This design was run with modified .lib files in place of the original ASAP7 PDK's. Gate delays, capacitances and power were changed (see the excerpt below), so these are not the results of the original ASAP7. The PDK's .lef, .gds and wire RC files are unchanged.

==> config.mk <==
export PLATFORM = asap7
export DESIGN_NAME = instr_fetch_unit
export DESIGN_NICKNAME = d
export VERILOG_FILES = /design/src/rtl/instr_fetch_unit.sv
export SDC_FILE = /design/constraint.sdc
export NUM_CORES = 1
export LEC_CHECK = 0
export ABC_AREA = 1
export CORE_MARGIN = 1.2
export CORE_UTILIZATION = 40
export CORNER = WC
export DETAILED_ROUTE_END_ITERATION = 8
export DONT_BUFFER_PORTS = 1
export HOLD_SLACK_MARGIN = 6.0
export PLACE_DENSITY_LB_ADDON = 0.05
export SYNTH_ARGS = -nofsm -noshare
export SYNTH_HDL_FRONTEND = slang
export SYNTH_SLANG_ARGS = --single-unit
export WC_NLDM_LIB_FILES = /design/modified/asap7sc7p5t_AO_RVT_SS_nldm_211120.lib /design/modified/asap7sc7p5t_INVBUF_RVT_SS_nldm_220122.lib /design/modified/asap7sc7p5t_OA_RVT_SS_nldm_211120.lib /design/modified/asap7sc7p5t_SIMPLE_RVT_SS_nldm_211120.lib /design/modified/asap7sc7p5t_SEQ_RVT_SS_nldm_220123.lib
==> constraint.sdc <==
# times in ps, capacitances in fF
create_clock -name clk -period 270 [get_ports clk]
set_input_delay 13.5 -clock clk [delete_from_list [all_inputs] [get_ports clk]]
set_output_delay 13.5 -clock clk [all_outputs]
set_load 2 [all_outputs]
==> src/rtl/instr_fetch_unit.sv <==
// Purpose: owns the architectural PC, fetches one instruction at a time from imem, hands it to decode.
// Latency: 3 cycles per instruction minimum (request, wait for response, present to decode).
// Backpressure: decode stall holds the instruction in HOLD; no new request until it is accepted or redirected.
module instr_fetch_unit #(
   parameter int                ADDR_W   = 32,
   parameter logic [ADDR_W-1:0] RESET_PC = '0
) (
   input  logic              clk,
   input  logic              rst,
   output logic              imem_req_valid,
   input  logic              imem_req_ready,
   output logic [ADDR_W-1:0] imem_addr,
   input  logic              imem_resp_valid,
   input  logic [31:0]       imem_resp_data,
   output logic              inst_valid,
   input  logic              inst_ready,
   output logic [31:0]       inst,
   output logic [ADDR_W-1:0] inst_pc,
   input  logic              redirect,
   input  logic [ADDR_W-1:0] redirect_pc,
   output logic              misalign_err
);

   typedef enum logic [1:0] {
      ST_REQ   = 2'd0,
      ST_WAIT  = 2'd1,
      ST_HOLD  = 2'd2,
      ST_DRAIN = 2'd3
   } state_t;

   state_t            state;
   state_t            state_nxt;
   logic [ADDR_W-1:0] pc;
   logic [ADDR_W-1:0] pc_nxt;
   logic [ADDR_W-1:0] redirect_target;
   logic              capture;

   // Redirect targets are forced word-aligned; the low bits only feed the error flag.
   assign redirect_target = {redirect_pc[ADDR_W-1:2], 2'b00};

   assign imem_addr      = pc;
   assign imem_req_valid = (state == ST_REQ) && !redirect;
   assign inst_valid     = (state == ST_HOLD) && !redirect;

   // Next-state and next-PC decode; redirect wins over every other event.
   always_comb begin
      state_nxt = state;
      pc_nxt    = pc;
      capture   = 1'b0;
      case (state)
         ST_REQ: begin
            if (redirect) begin
               pc_nxt = redirect_target;
            end else if (imem_req_ready) begin
               state_nxt = ST_WAIT;
            end
         end
         ST_WAIT: begin
            if (redirect) begin
               // A response landing in the same cycle closes the outstanding request,
               // otherwise the stale response still has to be drained.
               pc_nxt    = redirect_target;
               state_nxt = imem_resp_valid ? ST_REQ : ST_DRAIN;
            end else if (imem_resp_valid) begin
               capture   = 1'b1;
               pc_nxt    = pc + ADDR_W'(4);
               state_nxt = ST_HOLD;
            end
         end
         ST_HOLD: begin
            if (redirect) begin
               pc_nxt    = redirect_target;
               state_nxt = ST_REQ;
            end else if (inst_ready) begin
               state_nxt = ST_REQ;
            end
         end
         ST_DRAIN: begin
            if (redirect) begin
               pc_nxt = redirect_target;
            end
            if (imem_resp_valid) begin
               state_nxt = ST_REQ;
            end
         end
         default: begin
            state_nxt = ST_REQ;
         end
      endcase
   end

   // State and PC registers.
   always_ff @(posedge clk or posedge rst) begin
      if (rst) begin
         state <= ST_REQ;
         pc    <= RESET_PC;
      end else begin
         state <= state_nxt;
         pc    <= pc_nxt;
      end
   end

   // Instruction holding register, loaded only when a live response is accepted.
   always_ff @(posedge clk or posedge rst) begin
      if (rst) begin
         inst    <= '0;
         inst_pc <= '0;
      end else if (capture) begin
         inst    <= imem_resp_data;
         inst_pc <= pc;
      end
   end

   // Sticky flag for any redirect target that was not word-aligned.
   always_ff @(posedge clk or posedge rst) begin
      if (rst) begin
         misalign_err <= 1'b0;
      end else if (redirect && (redirect_pc[1:0] != 2'b00)) begin
         misalign_err <= 1'b1;
      end
   end

endmodule

==> asap7_excerpts/config.mk <==
# From asap7/config.mk (excerpt)
# The design's config.mk overrides what is set with ?=.
export DONT_USE_CELLS          = *x1p*_ASAP7* *xp*_ASAP7*
export DONT_USE_CELLS          += SDF* ICG*
export IO_PLACER_H             ?= M4
export IO_PLACER_V             ?= M5
export PLACE_DENSITY ?= 0.60
export MIN_ROUTING_LAYER       ?= M2
export MIN_CLK_ROUTING_LAYER   ?= M4
export MAX_ROUTING_LAYER       ?= M7
==> asap7_excerpts/tech.lef <==
# From asap7/lef/asap7_tech_1x_201209.lef (excerpt)
LAYER M1
  TYPE ROUTING ;
  DIRECTION VERTICAL ;
  PITCH 0.036 ;
  WIDTH 0.018 ;
END M1
LAYER M2
  TYPE ROUTING ;
  DIRECTION HORIZONTAL ;
  WIDTH 0.018 ;
  PITCH 0.045 0.036 ;
END M2
LAYER M3
  TYPE ROUTING ;
  DIRECTION VERTICAL ;
  PITCH 0.036 ;
  WIDTH 0.018 ;
END M3
LAYER M4
  TYPE ROUTING ;
  DIRECTION HORIZONTAL ;
  PITCH 0.048 ;
  WIDTH 0.024 ;
END M4
LAYER M5
  TYPE ROUTING ;
  DIRECTION VERTICAL ;
  PITCH 0.048 ;
  WIDTH 0.024 ;
END M5
LAYER M6
  TYPE ROUTING ;
  DIRECTION HORIZONTAL ;
  PITCH 0.064 ;
  WIDTH 0.032 ;
END M6
LAYER M7
  TYPE ROUTING ;
  DIRECTION VERTICAL ;
  PITCH 0.064 ;
  WIDTH 0.032 ;
  TYPE ROUTING ;
  DIRECTION VERTICAL ;
END M7
# From asap7/lef/asap7sc7p5t_28_R_1x_220121a.lef (excerpt)
SITE asap7sc7p5t
  CLASS CORE ;
  SIZE 0.054 BY 0.270 ;
END asap7sc7p5t
==> asap7_excerpts/setRC.tcl <==
# From asap7/setRC.tcl (excerpt)
# Resistance in kohm and capacitance in fF, per um of wire. Final timing uses extracted values instead.
set_layer_rc -layer M2 -resistance 4.62311E-02 -capacitance 1.84542E-01
set_layer_rc -layer M3 -resistance 3.63251E-02 -capacitance 1.53955E-01
set_layer_rc -layer M4 -resistance 2.03083E-02 -capacitance 1.89434E-01
set_layer_rc -layer M5 -resistance 1.93005E-02 -capacitance 1.71593E-01
set_layer_rc -layer M6 -resistance 1.18619E-02 -capacitance 1.76146E-01
set_layer_rc -layer M7 -resistance 1.25311E-02 -capacitance 1.47030E-01
set_wire_rc -signal -resistance 3.23151E-02 -capacitance 1.73323E-01
set_wire_rc -clock -resistance 5.13971E-02 -capacitance 1.44549E-01
==> asap7_excerpts/modified/cells.lib <==
/* Modified .lib (not the original ASAP7 values) */
/* An excerpt, not the whole library; the values are the modified ones that the flow read. Cells:
   for some kinds of gate, the type with the most total area after synthesis (run 1). It also covers
   part of the worst setup path after synthesis (run 1). Delay tables are given for some arcs of
   that path, cut to the rows and columns near its slews and loads. The other tables are samples,
   cut to their first index points. All files have the units and conditions of the first. Other
   cells, attributes and tables are omitted. */
/* /design/modified/asap7sc7p5t_AO_RVT_SS_nldm_211120.lib (modified) */
library (asap7sc7p5t_AO_RVT_SS_nldm_211120) {
  delay_model : table_lookup;
  capacitive_load_unit (1,ff);
  leakage_power_unit : "1pW";
  time_unit : "1ps";
  voltage_unit : "1V";
  nom_voltage : 0.63;
  lu_table_template (delay_template_7x7_x1) {
    variable_1 : input_net_transition;
    variable_2 : total_output_net_capacitance;
  }
  cell (AO21x2_ASAP7_75t_R) {
    area : 0.10206;
    leakage_power () {
      value : 4769.94;
    }
    pin (Y) {
      direction : output;
      function : "(A1 * A2) + (B)";
      timing () {
        related_pin : "A2";
        timing_sense : positive_unate;
        timing_type : combinational;
        cell_rise (delay_template_7x7_x1) {
          index_1 ("5, 10, 20, 40");
          index_2 ("1.44, 2.88");
          values ( \
            "24.8677, 29.7633", \
            "26.233, 31.1643", \
            "29.0017, 33.8674", \
            "34.367, 39.2112" \
          );
        }
      }
    }
    pin (A1) {
      direction : input;
      capacitance : 0.504654;
      rise_capacitance : 0.504654;
      fall_capacitance : 0.497864;
    }
    pin (A2) {
      direction : input;
      capacitance : 0.519092;
      rise_capacitance : 0.519092;
      fall_capacitance : 0.51899;
    }
    pin (B) {
      direction : input;
      capacitance : 0.519682;
      rise_capacitance : 0.516003;
      fall_capacitance : 0.519682;
    }
  }
}
/* /design/modified/asap7sc7p5t_INVBUF_RVT_SS_nldm_220122.lib (modified) */
library (asap7sc7p5t_INVBUF_RVT_SS_nldm_211120) {
  lu_table_template (delay_template_7x7_x1) {
    variable_1 : input_net_transition;
    variable_2 : total_output_net_capacitance;
  }
  power_lut_template (power_template_7x7_x1) {
    variable_1 : input_transition_time;
    variable_2 : total_output_net_capacitance;
  }
  cell (BUFx2_ASAP7_75t_R) {
    area : 0.0729;
    leakage_power () {
      value : 4394.15;
    }
    pin (Y) {
      direction : output;
      function : "A";
    }
    pin (A) {
      direction : input;
      capacitance : 0.45585;
      rise_capacitance : 0.45585;
      fall_capacitance : 0.455738;
    }
  }
  cell (BUFx6f_ASAP7_75t_R) {
    area : 0.1458;
    pin (Y) {
      direction : output;
      function : "A";
      timing () {
        related_pin : "A";
        timing_sense : positive_unate;
        timing_type : combinational;
        cell_rise (delay_template_7x7_x1) {
          index_1 ("5, 10, 20, 40");
          index_2 ("2.88, 5.76");
          values ( \
            "15.4001, 18.241", \
            "16.8266, 19.7158", \
            "19.5677, 22.3849", \
            "24.5095, 27.3087" \
          );
        }
      }
    }
    pin (A) {
      direction : input;
      capacitance : 1.00732;
      rise_capacitance : 1.00732;
      fall_capacitance : 1.00622;
    }
  }
  cell (INVx1_ASAP7_75t_R) {
    area : 0.04374;
    leakage_power () {
      value : 1025.38;
    }
    pin (Y) {
      direction : output;
      function : "!A";
      internal_power () {
        related_pin : "A";
        rise_power (power_template_7x7_x1) {
          index_1 ("5, 10, 20");
          index_2 ("0.72, 1.44");
          values ( \
            "0.0891669, 0.0905434", \
            "0.086618, 0.08858", \
            "0.0836973, 0.0850538" \
          );
        }
      }
    }
    pin (A) {
      direction : input;
      capacitance : 0.572978;
      rise_capacitance : 0.572978;
      fall_capacitance : 0.572331;
    }
  }
  cell (INVx2_ASAP7_75t_R) {
    area : 0.05832;
    pin (Y) {
      direction : output;
      function : "!A";
      timing () {
        related_pin : "A";
        timing_sense : negative_unate;
        timing_type : combinational;
        cell_fall (delay_template_7x7_x1) {
          index_1 ("10, 20, 40, 80");
          index_2 ("1.44, 2.88, 5.76, 11.52");
          values ( \
            "5.86732, 8.06043, 12.425, 21.0377", \
            "7.85478, 10.4135, 14.7629, 23.3941", \
            "10.5941, 14.1562, 19.5363, 28.228", \
            "14.3013, 19.3632, 26.85, 37.722" \
          );
        }
      }
    }
    pin (A) {
      direction : input;
      capacitance : 1.09827;
      rise_capacitance : 1.09827;
      fall_capacitance : 1.09657;
    }
  }
}
/* /design/modified/asap7sc7p5t_OA_RVT_SS_nldm_211120.lib (modified) */
library (asap7sc7p5t_OA_RVT_SS_nldm_211120) {
  lu_table_template (delay_template_7x7_x1) {
    variable_1 : input_net_transition;
    variable_2 : total_output_net_capacitance;
  }
  power_lut_template (power_template_7x7_x1) {
    variable_1 : input_transition_time;
    variable_2 : total_output_net_capacitance;
  }
  cell (OAI21x1_ASAP7_75t_R) {
    area : 0.11664;
    leakage_power () {
      value : 3073.83;
    }
    pin (Y) {
      direction : output;
      function : "(!A1 * !A2) + (!B)";
      timing () {
        related_pin : "A1";
        timing_sense : negative_unate;
        timing_type : combinational;
        cell_rise (delay_template_7x7_x1) {
          index_1 ("5, 10");
          index_2 ("0.72, 1.44");
          values ( \
            "8.76502, 11.4772", \
            "9.58328, 12.2826" \
          );
        }
      }
      internal_power () {
        related_pin : "B";
        when : "(!A1 * A2)";
        rise_power (power_template_7x7_x1) {
          index_1 ("5, 10, 20");
          index_2 ("0.72, 1.44");
          values ( \
            "0.187425, 0.18977", \
            "0.184094, 0.186434", \
            "0.179601, 0.182753" \
          );
        }
      }
    }
    pin (A1) {
      direction : input;
      capacitance : 0.874004;
      rise_capacitance : 0.874004;
      fall_capacitance : 0.865708;
    }
    pin (A2) {
      direction : input;
      capacitance : 0.743212;
      rise_capacitance : 0.743212;
      fall_capacitance : 0.741624;
    }
    pin (B) {
      direction : input;
      capacitance : 0.992426;
      rise_capacitance : 0.991644;
      fall_capacitance : 0.992426;
    }
  }
}
/* /design/modified/asap7sc7p5t_SIMPLE_RVT_SS_nldm_211120.lib (modified) */
library (asap7sc7p5t_SIMPLE_RVT_SS_nldm_211120) {
  lu_table_template (delay_template_7x7_x1) {
    variable_1 : input_net_transition;
    variable_2 : total_output_net_capacitance;
  }
  cell (AND3x1_ASAP7_75t_R) {
    area : 0.08748;
    leakage_power () {
      value : 2864.82;
    }
    pin (Y) {
      direction : output;
      function : "(A * B * C)";
      timing () {
        related_pin : "A";
        timing_sense : positive_unate;
        timing_type : combinational;
        cell_rise (delay_template_7x7_x1) {
          index_1 ("5, 10, 20");
          index_2 ("0.72, 1.44");
          values ( \
            "24.2722, 28.6877", \
            "25.1885, 29.5779", \
            "27.2886, 31.691" \
          );
        }
      }
    }
    pin (A) {
      direction : input;
      capacitance : 0.504775;
      rise_capacitance : 0.503282;
      fall_capacitance : 0.504775;
    }
    pin (B) {
      direction : input;
      capacitance : 0.470242;
      rise_capacitance : 0.470242;
      fall_capacitance : 0.461825;
    }
    pin (C) {
      direction : input;
      capacitance : 0.469516;
      rise_capacitance : 0.469516;
      fall_capacitance : 0.459472;
    }
  }
  cell (NAND2x1_ASAP7_75t_R) {
    area : 0.08748;
    leakage_power () {
      value : 2661.94;
    }
    pin (Y) {
      direction : output;
      function : "(!A) + (!B)";
    }
    pin (A) {
      direction : input;
      capacitance : 0.804662;
      rise_capacitance : 0.804662;
      fall_capacitance : 0.776405;
    }
    pin (B) {
      direction : input;
      capacitance : 0.804266;
      rise_capacitance : 0.804186;
      fall_capacitance : 0.804266;
    }
  }
  cell (NAND2x2_ASAP7_75t_R) {
    area : 0.1458;
    pin (Y) {
      direction : output;
      function : "(!A) + (!B)";
      timing () {
        related_pin : "B";
        timing_sense : negative_unate;
        timing_type : combinational;
        cell_rise (delay_template_7x7_x1) {
          index_1 ("10, 20");
          index_2 ("5.76, 11.52");
          values ( \
            "18.2826, 30.2148", \
            "20.5412, 32.5033" \
          );
        }
      }
    }
    pin (A) {
      direction : input;
      capacitance : 1.55836;
      rise_capacitance : 1.55836;
      fall_capacitance : 1.50539;
    }
    pin (B) {
      direction : input;
      capacitance : 1.66253;
      rise_capacitance : 1.66253;
      fall_capacitance : 1.66052;
    }
  }
  cell (NOR2x1_ASAP7_75t_R) {
    area : 0.08748;
    leakage_power () {
      value : 2880.89;
    }
    pin (Y) {
      direction : output;
      function : "(!A * !B)";
    }
    pin (A) {
      direction : input;
      capacitance : 0.73336;
      rise_capacitance : 0.712212;
      fall_capacitance : 0.73336;
    }
    pin (B) {
      direction : input;
      capacitance : 0.74541;
      rise_capacitance : 0.74541;
      fall_capacitance : 0.744066;
    }
  }
  cell (NOR2x2_ASAP7_75t_R) {
    area : 0.1458;
    pin (Y) {
      direction : output;
      function : "(!A * !B)";
      timing () {
        related_pin : "B";
        timing_sense : negative_unate;
        timing_type : combinational;
        cell_fall (delay_template_7x7_x1) {
          index_1 ("20, 40, 80");
          index_2 ("5.76, 11.52");
          values ( \
            "20.4482, 31.3714", \
            "26.2564, 37.1024", \
            "35.8536, 48.8681" \
          );
        }
      }
    }
    pin (A) {
      direction : input;
      capacitance : 1.4119;
      rise_capacitance : 1.37166;
      fall_capacitance : 1.4119;
    }
    pin (B) {
      direction : input;
      capacitance : 1.50323;
      rise_capacitance : 1.50323;
      fall_capacitance : 1.50127;
    }
  }
  cell (OR3x1_ASAP7_75t_R) {
    area : 0.08748;
    leakage_power () {
      value : 2667.86;
    }
    pin (Y) {
      direction : output;
      function : "(A) + (B) + (C)";
      timing () {
        related_pin : "A";
        timing_sense : positive_unate;
        timing_type : combinational;
        cell_rise (delay_template_7x7_x1) {
          index_1 ("5, 10, 20");
          index_2 ("0.72, 1.44, 2.88");
          values ( \
            "15.4006, 19.3022, 26.7783", \
            "16.7968, 20.7175, 28.2289", \
            "19.5811, 23.481, 30.907" \
          );
        }
      }
    }
    pin (A) {
      direction : input;
      capacitance : 0.538195;
      rise_capacitance : 0.538195;
      fall_capacitance : 0.53747;
    }
    pin (B) {
      direction : input;
      capacitance : 0.500685;
      rise_capacitance : 0.494223;
      fall_capacitance : 0.500685;
    }
    pin (C) {
      direction : input;
      capacitance : 0.501196;
      rise_capacitance : 0.49244;
      fall_capacitance : 0.501196;
    }
  }
  cell (TIEHIx1_ASAP7_75t_R) {
    area : 0.04374;
    leakage_power () {
      value : 1.55736;
    }
    pin (H) {
      direction : output;
      function : "1";
    }
  }
  cell (XOR2x2_ASAP7_75t_R) {
    area : 0.16038;
    leakage_power () {
      value : 9249.2;
    }
    pin (Y) {
      direction : output;
      function : "(A * !B) + (!A * B)";
      timing () {
        related_pin : "A";
        timing_sense : positive_unate;
        timing_type : combinational;
        when : "!B";
        cell_rise (delay_template_7x7_x1) {
          index_1 ("5, 10");
          index_2 ("1.44, 2.88");
          values ( \
            "24.2974, 28.7884", \
            "25.3688, 29.8502" \
          );
        }
      }
    }
    pin (A) {
      direction : input;
      capacitance : 0.652386;
      rise_capacitance : 0.6033;
      fall_capacitance : 0.652386;
    }
    pin (B) {
      direction : input;
      capacitance : 0.69389;
      rise_capacitance : 0.69389;
      fall_capacitance : 0.687727;
    }
  }
}
/* /design/modified/asap7sc7p5t_SEQ_RVT_SS_nldm_220123.lib (modified) */
library (asap7sc7p5t_SEQ_RVT_SS_nldm_220123) {
  lu_table_template (delay_template_7x7) {
    variable_1 : input_net_transition;
    variable_2 : total_output_net_capacitance;
  }
  power_lut_template (passive_power_template_7x1) {
    variable_1 : input_transition_time;
  }
  cell (DFFASRHQNx1_ASAP7_75t_R) {
    area : 0.37908;
    leakage_power () {
      value : 10131.1;
    }
    pin (QN) {
      direction : output;
      function : "IQN";
      timing () {
        related_pin : "CLK";
        timing_sense : non_unate;
        timing_type : rising_edge;
        cell_fall (delay_template_7x7) {
          index_1 ("5, 10");
          index_2 ("1.44, 2.88, 5.76");
          values ( \
            "91.4924, 105.972, 126.933", \
            "93.3826, 107.865, 128.812" \
          );
        }
      }
    }
    pin (CLK) {
      direction : input;
      capacitance : 0.329826;
      rise_capacitance : 0.329826;
      fall_capacitance : 0.329381;
      internal_power () {
        when : "(!D * !RESETN * !SETN * !QN)";
        rise_power (passive_power_template_7x1) {
          index_1 ("5, 10");
          values ( \
            "0.222881, 0.221231" \
          );
        }
      }
    }
    pin (D) {
      direction : input;
      capacitance : 0.401136;
      rise_capacitance : 0.401136;
      fall_capacitance : 0.396487;
    }
    pin (RESETN) {
      direction : input;
      capacitance : 0.535059;
      rise_capacitance : 0.535059;
      fall_capacitance : 0.53281;
    }
    pin (SETN) {
      direction : input;
      capacitance : 0.780072;
      rise_capacitance : 0.780072;
      fall_capacitance : 0.779684;
    }
    ff (IQN,IQNN) {
      clear : "!SETN";
      clocked_on : "CLK";
      next_state : "!D";
      preset : "!RESETN";
    }
  }
}
The following results are with the modified .lib, not the original.
# Cells and area after synthesis (run 1), for the excerpt's cell types
# synth_cell_usage
cell_type	n	total_area_um2
DFFASRHQNx1	95	36.013
OAI21x1	78	9.098
INVx1	142	6.211
NAND2x1	71	6.211
AO21x2	60	6.124
AND3x1	60	5.249
NOR2x1	56	4.899
BUFx2	19	1.385
BUFx6f	9	1.312
NAND2x2	5	0.729
NOR2x2	3	0.437
INVx2	4	0.233
OR3x1	2	0.175
XOR2x2	1	0.160
TIEHIx1	1	0.044
other types (13)	47	5.876
all cells	653	84.156

# Cell delays on the worst setup path before layout (run 1)
# No wires, ideal clock.
# synth_launch
path_type	register to register
launch_clk_at_ps	0.0
# synth_path_arcs
cell_type	pins	edge_in_out	input_transition_ps	load_fF	arc_delay_ps
DFFASRHQNx1	CLK -> QN	rise -> fall	0.0	4.42	115.3
NAND2x2	A -> Y	fall -> rise	76.0	3.34	28.5
INVx2	A -> Y	rise -> fall	31.9	2.91	12.7
NAND2x2	B -> Y	fall -> rise	13.4	8.67	25.1
NOR2x2	B -> Y	rise -> fall	46.2	6.28	28.7
INVx5	A -> Y	fall -> rise	31.8	6.04	13.5
BUFx6f	A -> Y	rise -> rise	16.0	5.19	20.7
AO21x2	A2 -> Y	rise -> rise	13.9	0.40	23.8
# synth_capture
arrival_ps	268.4
t_required_ps	236.3
slack_ps	-32.1

The following results are with the modified .lib, not the original.
==> results of run 1 <==
==> area by class of cell <==
class,count,share of cell area (%)
multi-input cells,373,33.0
flip-flops and latches,95,29.7
repair buffers,341,24.3
inverters,147,5.49
tie cells,99,3.58
well taps,106,2.55
clock buffers,12,1.06
clock inverters,4,0.277
==> worst max-delay path, delay by kind of cell, from the launching register on <==
kind	cells	cell delay [ps]
simple gates	3	64
flops	1	104
buf+inv	3	61
compound gates	1	20
==> flip-flops by register name (all words and copies together), names as in the netlist <==
register,cells
imem_addr,30
inst,32
inst_pc,30
misalign_err,1
state,2
==> how the worst max path moves through the flow <==
| stage | cells past startpoint | end |
|---|---|---|
| after floorplan | 7 | inst[0]$_DFFE_PP0P_ |
| after global placement | 9 | imem_addr[27]$_DFFE_PP0P_ |
| after detailed placement | 8 | imem_addr[17]$_DFFE_PP0P_ |
| after CTS | 3 | inst_valid |
| after global routing | 10 | imem_addr[18]$_DFFE_PP0P_ |
| final | 7 | inst[12]$_DFFE_PP0P_ |
==> kinds of logic (layout without fill, tap and decap cells) <==
logic type / Yosys count / in the layout
simple gates: 209 / 209
compound gates: 163 / 163
other cells: 2 / 99
flops: 95 / 95
buf+inv: 183 / 504
xor+xnor: 1 / 1
==> metrics by stage <==
stage          instances  setup TNS, ps
6_report            1177           -632
5_1_grt             1177          -1456
4_1_cts             1119           -489
3_5_place_dp         901          -69.3
3_3_place_gp         901          -32.3
2_1_floorplan        750          -2012
==> repair_timing <==
item,4_1_cts,5_1_grt
hold endpoints to repair,190,36
pin swaps,58,24
gates cloned,1,2
hold buffers,187,44
endpoints found under the setup margin,86,97
setup buffers,14,14
==> Yosys cell counts (all sizes together) <==
library cell	number	area (um2)
INV	147	6.55
DFFASRHQN	95	36.0
OAI21	78	9.10
NAND2	76	6.94
AO21	69	6.91
AND3	60	5.25
NOR2	59	5.34
BUF	36	3.40
NAND3	10	1.60
AOI21	5	0.583
OAI22	4	0.583
OA221	3	0.700
OA21	2	0.204
OR3	2	0.175
AOI211	1	0.175
AOI22	1	0.146
NOR3	1	0.160
OR2	1	0.0875
TIEHI	1	0.0437
TIELO	1	0.0437
XOR2	1	0.160
==> power breakdown <==
part	switching [mW]	leakage [nW]	internal (mW)
logic	0.483	2160	0.377
clock network	0.0979	57.7	0.0541
registers	0.0591	570	0.545
total	0.640	2790	0.976
==> routing by layer <==
metal  vias up  track usage (%)
M7           -                0
M6           0                0
M5           2             2.16
M4         101             3.09
M3         425             19.6
M2        3918             21.5
M1        2750                -
==> flow_summary.yaml, run 1 <==
global_routing:
  grt.total_usage_pct: 9.53
  grt_pass1_wl_um: 3450
  grt_max_degree: 65
  grt_overflow: 0
  grt_pass1_vias: 6739
sta:
  whs_ps: -58.3
  max_freq_mhz: 3520
  min_period_ps: 284
  fin_skew_ps: 5.93
  slew_headroom_pct: 60.8
  finalMaxSlewViolations: 0
  rsz0062_at_grt: "yes"
  tightest_slew_ps: 125
  fin_crit_sh_pct: 105
  timing.final.ws_setup_ps: -14.2
  setup_viol: 79
  hold_viol: 11
drt:
  vias: 7196
  avgRoutedWirePerCell_um: 1.94
  drtPass1Iterations: 4
  wl_m4_um: 221
  viasPerCell: 6.11
  final_antenna_net_count: 0
  routed_wl_um: 2280
  route.m3.wl_um: 1090
  wl_m2_um: 878
  drc: 0
  drt_iter0_markers: 129
worst_setup_path:
  ff2ff_setup_slack_ps: -14
  end_kind: "register"
  cp_max_fo: 7
  crit_start: "state[0]$_DFFE_PP0P_"
  critical-path-slowest-cell: "DFFASRHQNx1"
  reg2reg_depth: 7
  crit_required_ps: 308
  r2r-end: "inst[12]$_DFFE_PP0P_"
  cp-start-kind: "register"
  r2r-start: "state[0]$_DFFE_PP0P_"
  crit_path_cell_trace: "INVx2 -> NAND2x2 -> NOR2x2 -> BUFx3 -> BUFx12f -> AND3x1 -> AO21x2"
  critical-path-max-stage-delay_ps: 104
  criticalPathCategory: "register to register"
  crit_arrival_ps: 322
synth:
  synthCells: 653
  yosysSeqAreaShare_pct: 42.8
  synthAdderAreaFrac_pct: 0
  yosys.area_share.simple_pct: 23.2
  ys_ff_latch: 95
  synth_xor_area_share_pct: 0.191
  synth_area_um2: 84.2
  synth_compound_area_share_pct: 21.9
  ys.warnings.count: 1
  avgSynthCellArea_um2: 0.129
  synth_comb_area_leader: "simple AND/OR/NAND/NOR gates"
  ys_types: 28
hold_path:
  min_path_type: "input port to register"
  hold_path_startpoint: "redirect"
  hold_end: "imem_addr[10]$_DFFE_PP0P_"
  holdPathStages: 2
layout:
  n_antenna_cell: 0
  layout_commonest_cell: "BUFx2"
  fillers: 1110
  nets: 1136
  regArea_um2: 36.0
  final_util_pct: 58.7
  drive_gt1_share_pct: 44.0
  postLayoutCellArea_um2: 121
  final_cell_mix: "229 x BUFx2, 135 x INVx1, 95 x DFFASRHQNx1, 95 x TIEHIx1, 80 x BUFx3"
  areaGrowthSynthToFinish_pct: 43.9
  multi_input_area_um2: 39.9
clock_network:
  root_buffer: "BUFx4"
  clkTransAtPathRegs_ps: 31
  ctsHtreeMaxLevel: 3
  clock-sinks: 95
  cts_tree: "done"
  clock_path_buffers: 2
  clk_latency_ps: 68
  cts_made_buffers: 9
power_and_ir_drop:
  vdd_drop_max_mv: 4.76
  total_power_mw: 1.62
  powerDensity_nw_per_um2: 13400
  leakage_nw: 2790
floorplan:
  core_um2: 206
  dieArea_um2: 286
  row_count: 53
  io_pins: 169
  start_util_pct: 40.8
  die_w_um: 16.9
  fp.dieH_um: 16.9
placement:
  routabilityCongestion: 0.583
  port_buffers: 0
  dp_hpwl_um: 1610
  placed_area_um2: 96.5
  place_ws_ps: -10.7
outcome:
  status: "finished, violations left"
  violations: "hold timing, setup timing"
flow_run:
  maxCapViolCount: 0
No activity file was read; power rests on OpenSTA's default activity.
==> run 2, diff against run 1 <==
HOLD_SLACK_MARGIN = 10.0   (was 6.0)
The following results are with the modified .lib, not the original.
==> run 2 against run 1 <==
Against the previous run:
- the run still ends with hold timing, setup timing unresolved
- first-iteration DRC count up 12%
- fmax barely moved
- via count rose by 1.2%
- clock skew up 0.39 ps
- largest cell class unchanged
- largest power group unchanged
- global-route usage barely moved
- die area stayed put
- clock power about the same
- core utilization rose by 0.39 points
==> flow_summary.yaml, run 2 (same netlist as run 1, synthesis figures left out) <==
clock_network:
  clkTransAtPathRegs_ps: 32
  cts_made_buffers: 9
  ctsHtreeMaxLevel: 3
  clock-sinks: 95
  clk_latency_ps: 69
  cts_tree: "done"
  clock_path_buffers: 2
  root_buffer: "BUFx4"
worst_setup_path:
  cp_max_fo: 5
  critical-path-max-stage-delay_ps: 101
  ff2ff_setup_slack_ps: -14
  crit_arrival_ps: 324
  crit_start: "imem_addr[3]$_DFFE_PP0P_"
  criticalPathCategory: "register to register"
  r2r-end: "imem_addr[18]$_DFFE_PP0P_"
  cp-start-kind: "register"
  crit_path_cell_trace: "NOR2x1 -> NAND2x2 -> NOR2x2 -> BUFx6f -> NAND2x2 -> NAND2x1 -> INVx1 -> OAI21x1 -> NAND2x1 -> INVx1"
  r2r-start: "imem_addr[3]$_DFFE_PP0P_"
  critical-path-slowest-cell: "DFFASRHQNx1"
  end_kind: "register"
  reg2reg_depth: 10
  crit_required_ps: 310
sta:
  rsz0062_at_grt: "yes"
  setup_viol: 81
  whs_ps: -58.2
  timing.final.ws_setup_ps: -14.1
  tightest_slew_ps: 113
  fin_setup_tns_ps: -564
  min_period_ps: 284
  slew_headroom_pct: 64.8
  max_freq_mhz: 3520
  fin_skew_ps: 6.32
  fin_crit_sh_pct: 105
  hold_viol: 12
  finalMaxSlewViolations: 0
floorplan:
  core_um2: 206
  dieArea_um2: 286
  row_count: 53
  io_pins: 169
  die_w_um: 16.9
  start_util_pct: 40.8
  fp.dieH_um: 16.9
layout:
  fillers: 1119
  largest_register_ffs: 32
  final_cell_mix: "244 x BUFx2, 135 x INVx1, 95 x DFFASRHQNx1, 95 x TIEHIx1, 79 x BUFx3"
  n_antenna_cell: 0
  regMostFlops: "inst"
  areaGrowthSynthToFinish_pct: 44.8
  layout_commonest_cell: "BUFx2"
  nets: 1149
  drive_gt1_share_pct: 44.7
drt:
  vias: 7280
  drtPass1Iterations: 4
  drc: 0
  drt_iter0_markers: 145
  routed_wl_um: 2300
  final_antenna_net_count: 0
  viasPerCell: 6.12
  avgRoutedWirePerCell_um: 1.94
global_routing:
  top_usage_layer: "M2"
  grt_overflow: 0
  grt_pass1_wl_um: 3450
  use_m3_pct: 19.4
  grt_max_degree: 65
  grt.total_usage_pct: 9.51
  grt_pass1_vias: 6719
  grtUsagem2_pct: 21.7
  m4_usage_pct: 3.01
power_and_ir_drop:
  p_sw_share_pct: 39.6
  clkPwrFrac_pct: 9.4
  p_switching_mw: 0.642
  powerDensity_nw_per_um2: 13300
  intPower_mw: 0.977
  seq_power_share_pct: 37.3
  leakage_nw: 2790
  p_comb_share_pct: 53.3
  vdd_drop_max_mv: 4.75
placement:
  routabilityCongestion: 0.583
  place_ws_ps: -10.7
  port_buffers: 0
  dp_hpwl_um: 1610
hold_path:
  min_path_type: "input port to register"
  holdPathStages: 2
  hold_end: "imem_addr[10]$_DFFE_PP0P_"
  hold_path_startpoint: "redirect"
outcome:
  status: "finished, violations left"
  violations: "hold timing, setup timing"
flow_run:
  maxCapViolCount: 0
-- run 2: how the worst max path moves through the flow --
stage	endpoint	slack, ps	cells past startpoint
after floorplan	inst[0]$_DFFE_PP0P_	-31	7
after global placement	imem_addr[27]$_DFFE_PP0P_	-7	9
after detailed placement	imem_addr[17]$_DFFE_PP0P_	-11	8
after CTS	inst_valid	-15	3
after global routing	imem_addr[18]$_DFFE_PP0P_	-24	10
final	imem_addr[18]$_DFFE_PP0P_	-14	10
-- run 2: routing by layer --
metal	vias up	wire [um]
M1	2776	-
M2	3951	871
M3	446	1110
M4	107	231
M5	0	88
M6	0	0
M7	-	0
-- run 2: metrics by stage --
stage	instance area [um2]	power, mW	util [%]	cells
after floorplan	89.2	1.21	-	750
after global placement	96.5	1.35	46.8	901
after detailed placement	96.5	1.36	46.8	901
after CTS	115	1.59	56.0	1119
after global routing	122	1.69	59.1	1190
final	122	1.62	59.1	1190
-- run 2: timing repair --
item	4_1_cts	5_1_grt
setup buffers	14	14
hold buffers	187	58
hold endpoints to repair	190	54
pin swaps	58	29
gates cloned	1	2
setup endpoints to repair	86	97
-- run 2: worst max-delay path, delay by kind of cell, from the launching register on --
| kind | cells | cell delay [ps] |
|---|---|---|
| buffers and inverters | 3 | 37 |
| AND/OR/NAND/NOR | 6 | 106 |
| AO/OA/AOI/OAI | 1 | 10 |
| flip-flops | 1 | 101 |
-- run 2: power groups by stage --
stage | Sequential, mW | Clock, mW | Combinational, mW
after floorplan | 0.615 | 0 | 0.597
after global placement | 0.612 | 0 | 0.741
after detailed placement | 0.614 | 0 | 0.746
after CTS | 0.605 | 0.156 | 0.826
after global routing | 0.612 | 0.166 | 0.914
final | 0.605 | 0.152 | 0.864
-- run 2: cell type report --
cell class                 instances  area, um2  share of cell area (%)
timing repair buffer             354       30.2                    24.8
multi-input combinational        373       40.0                    32.8
inverter                         147       6.65                    5.45
tie                               99       4.33                    3.55
clock buffer                      12       1.28                    1.05
clock inverter                     4      0.335                   0.275
sequential                        95       36.0                    29.5
tap                              106       3.09                    2.54
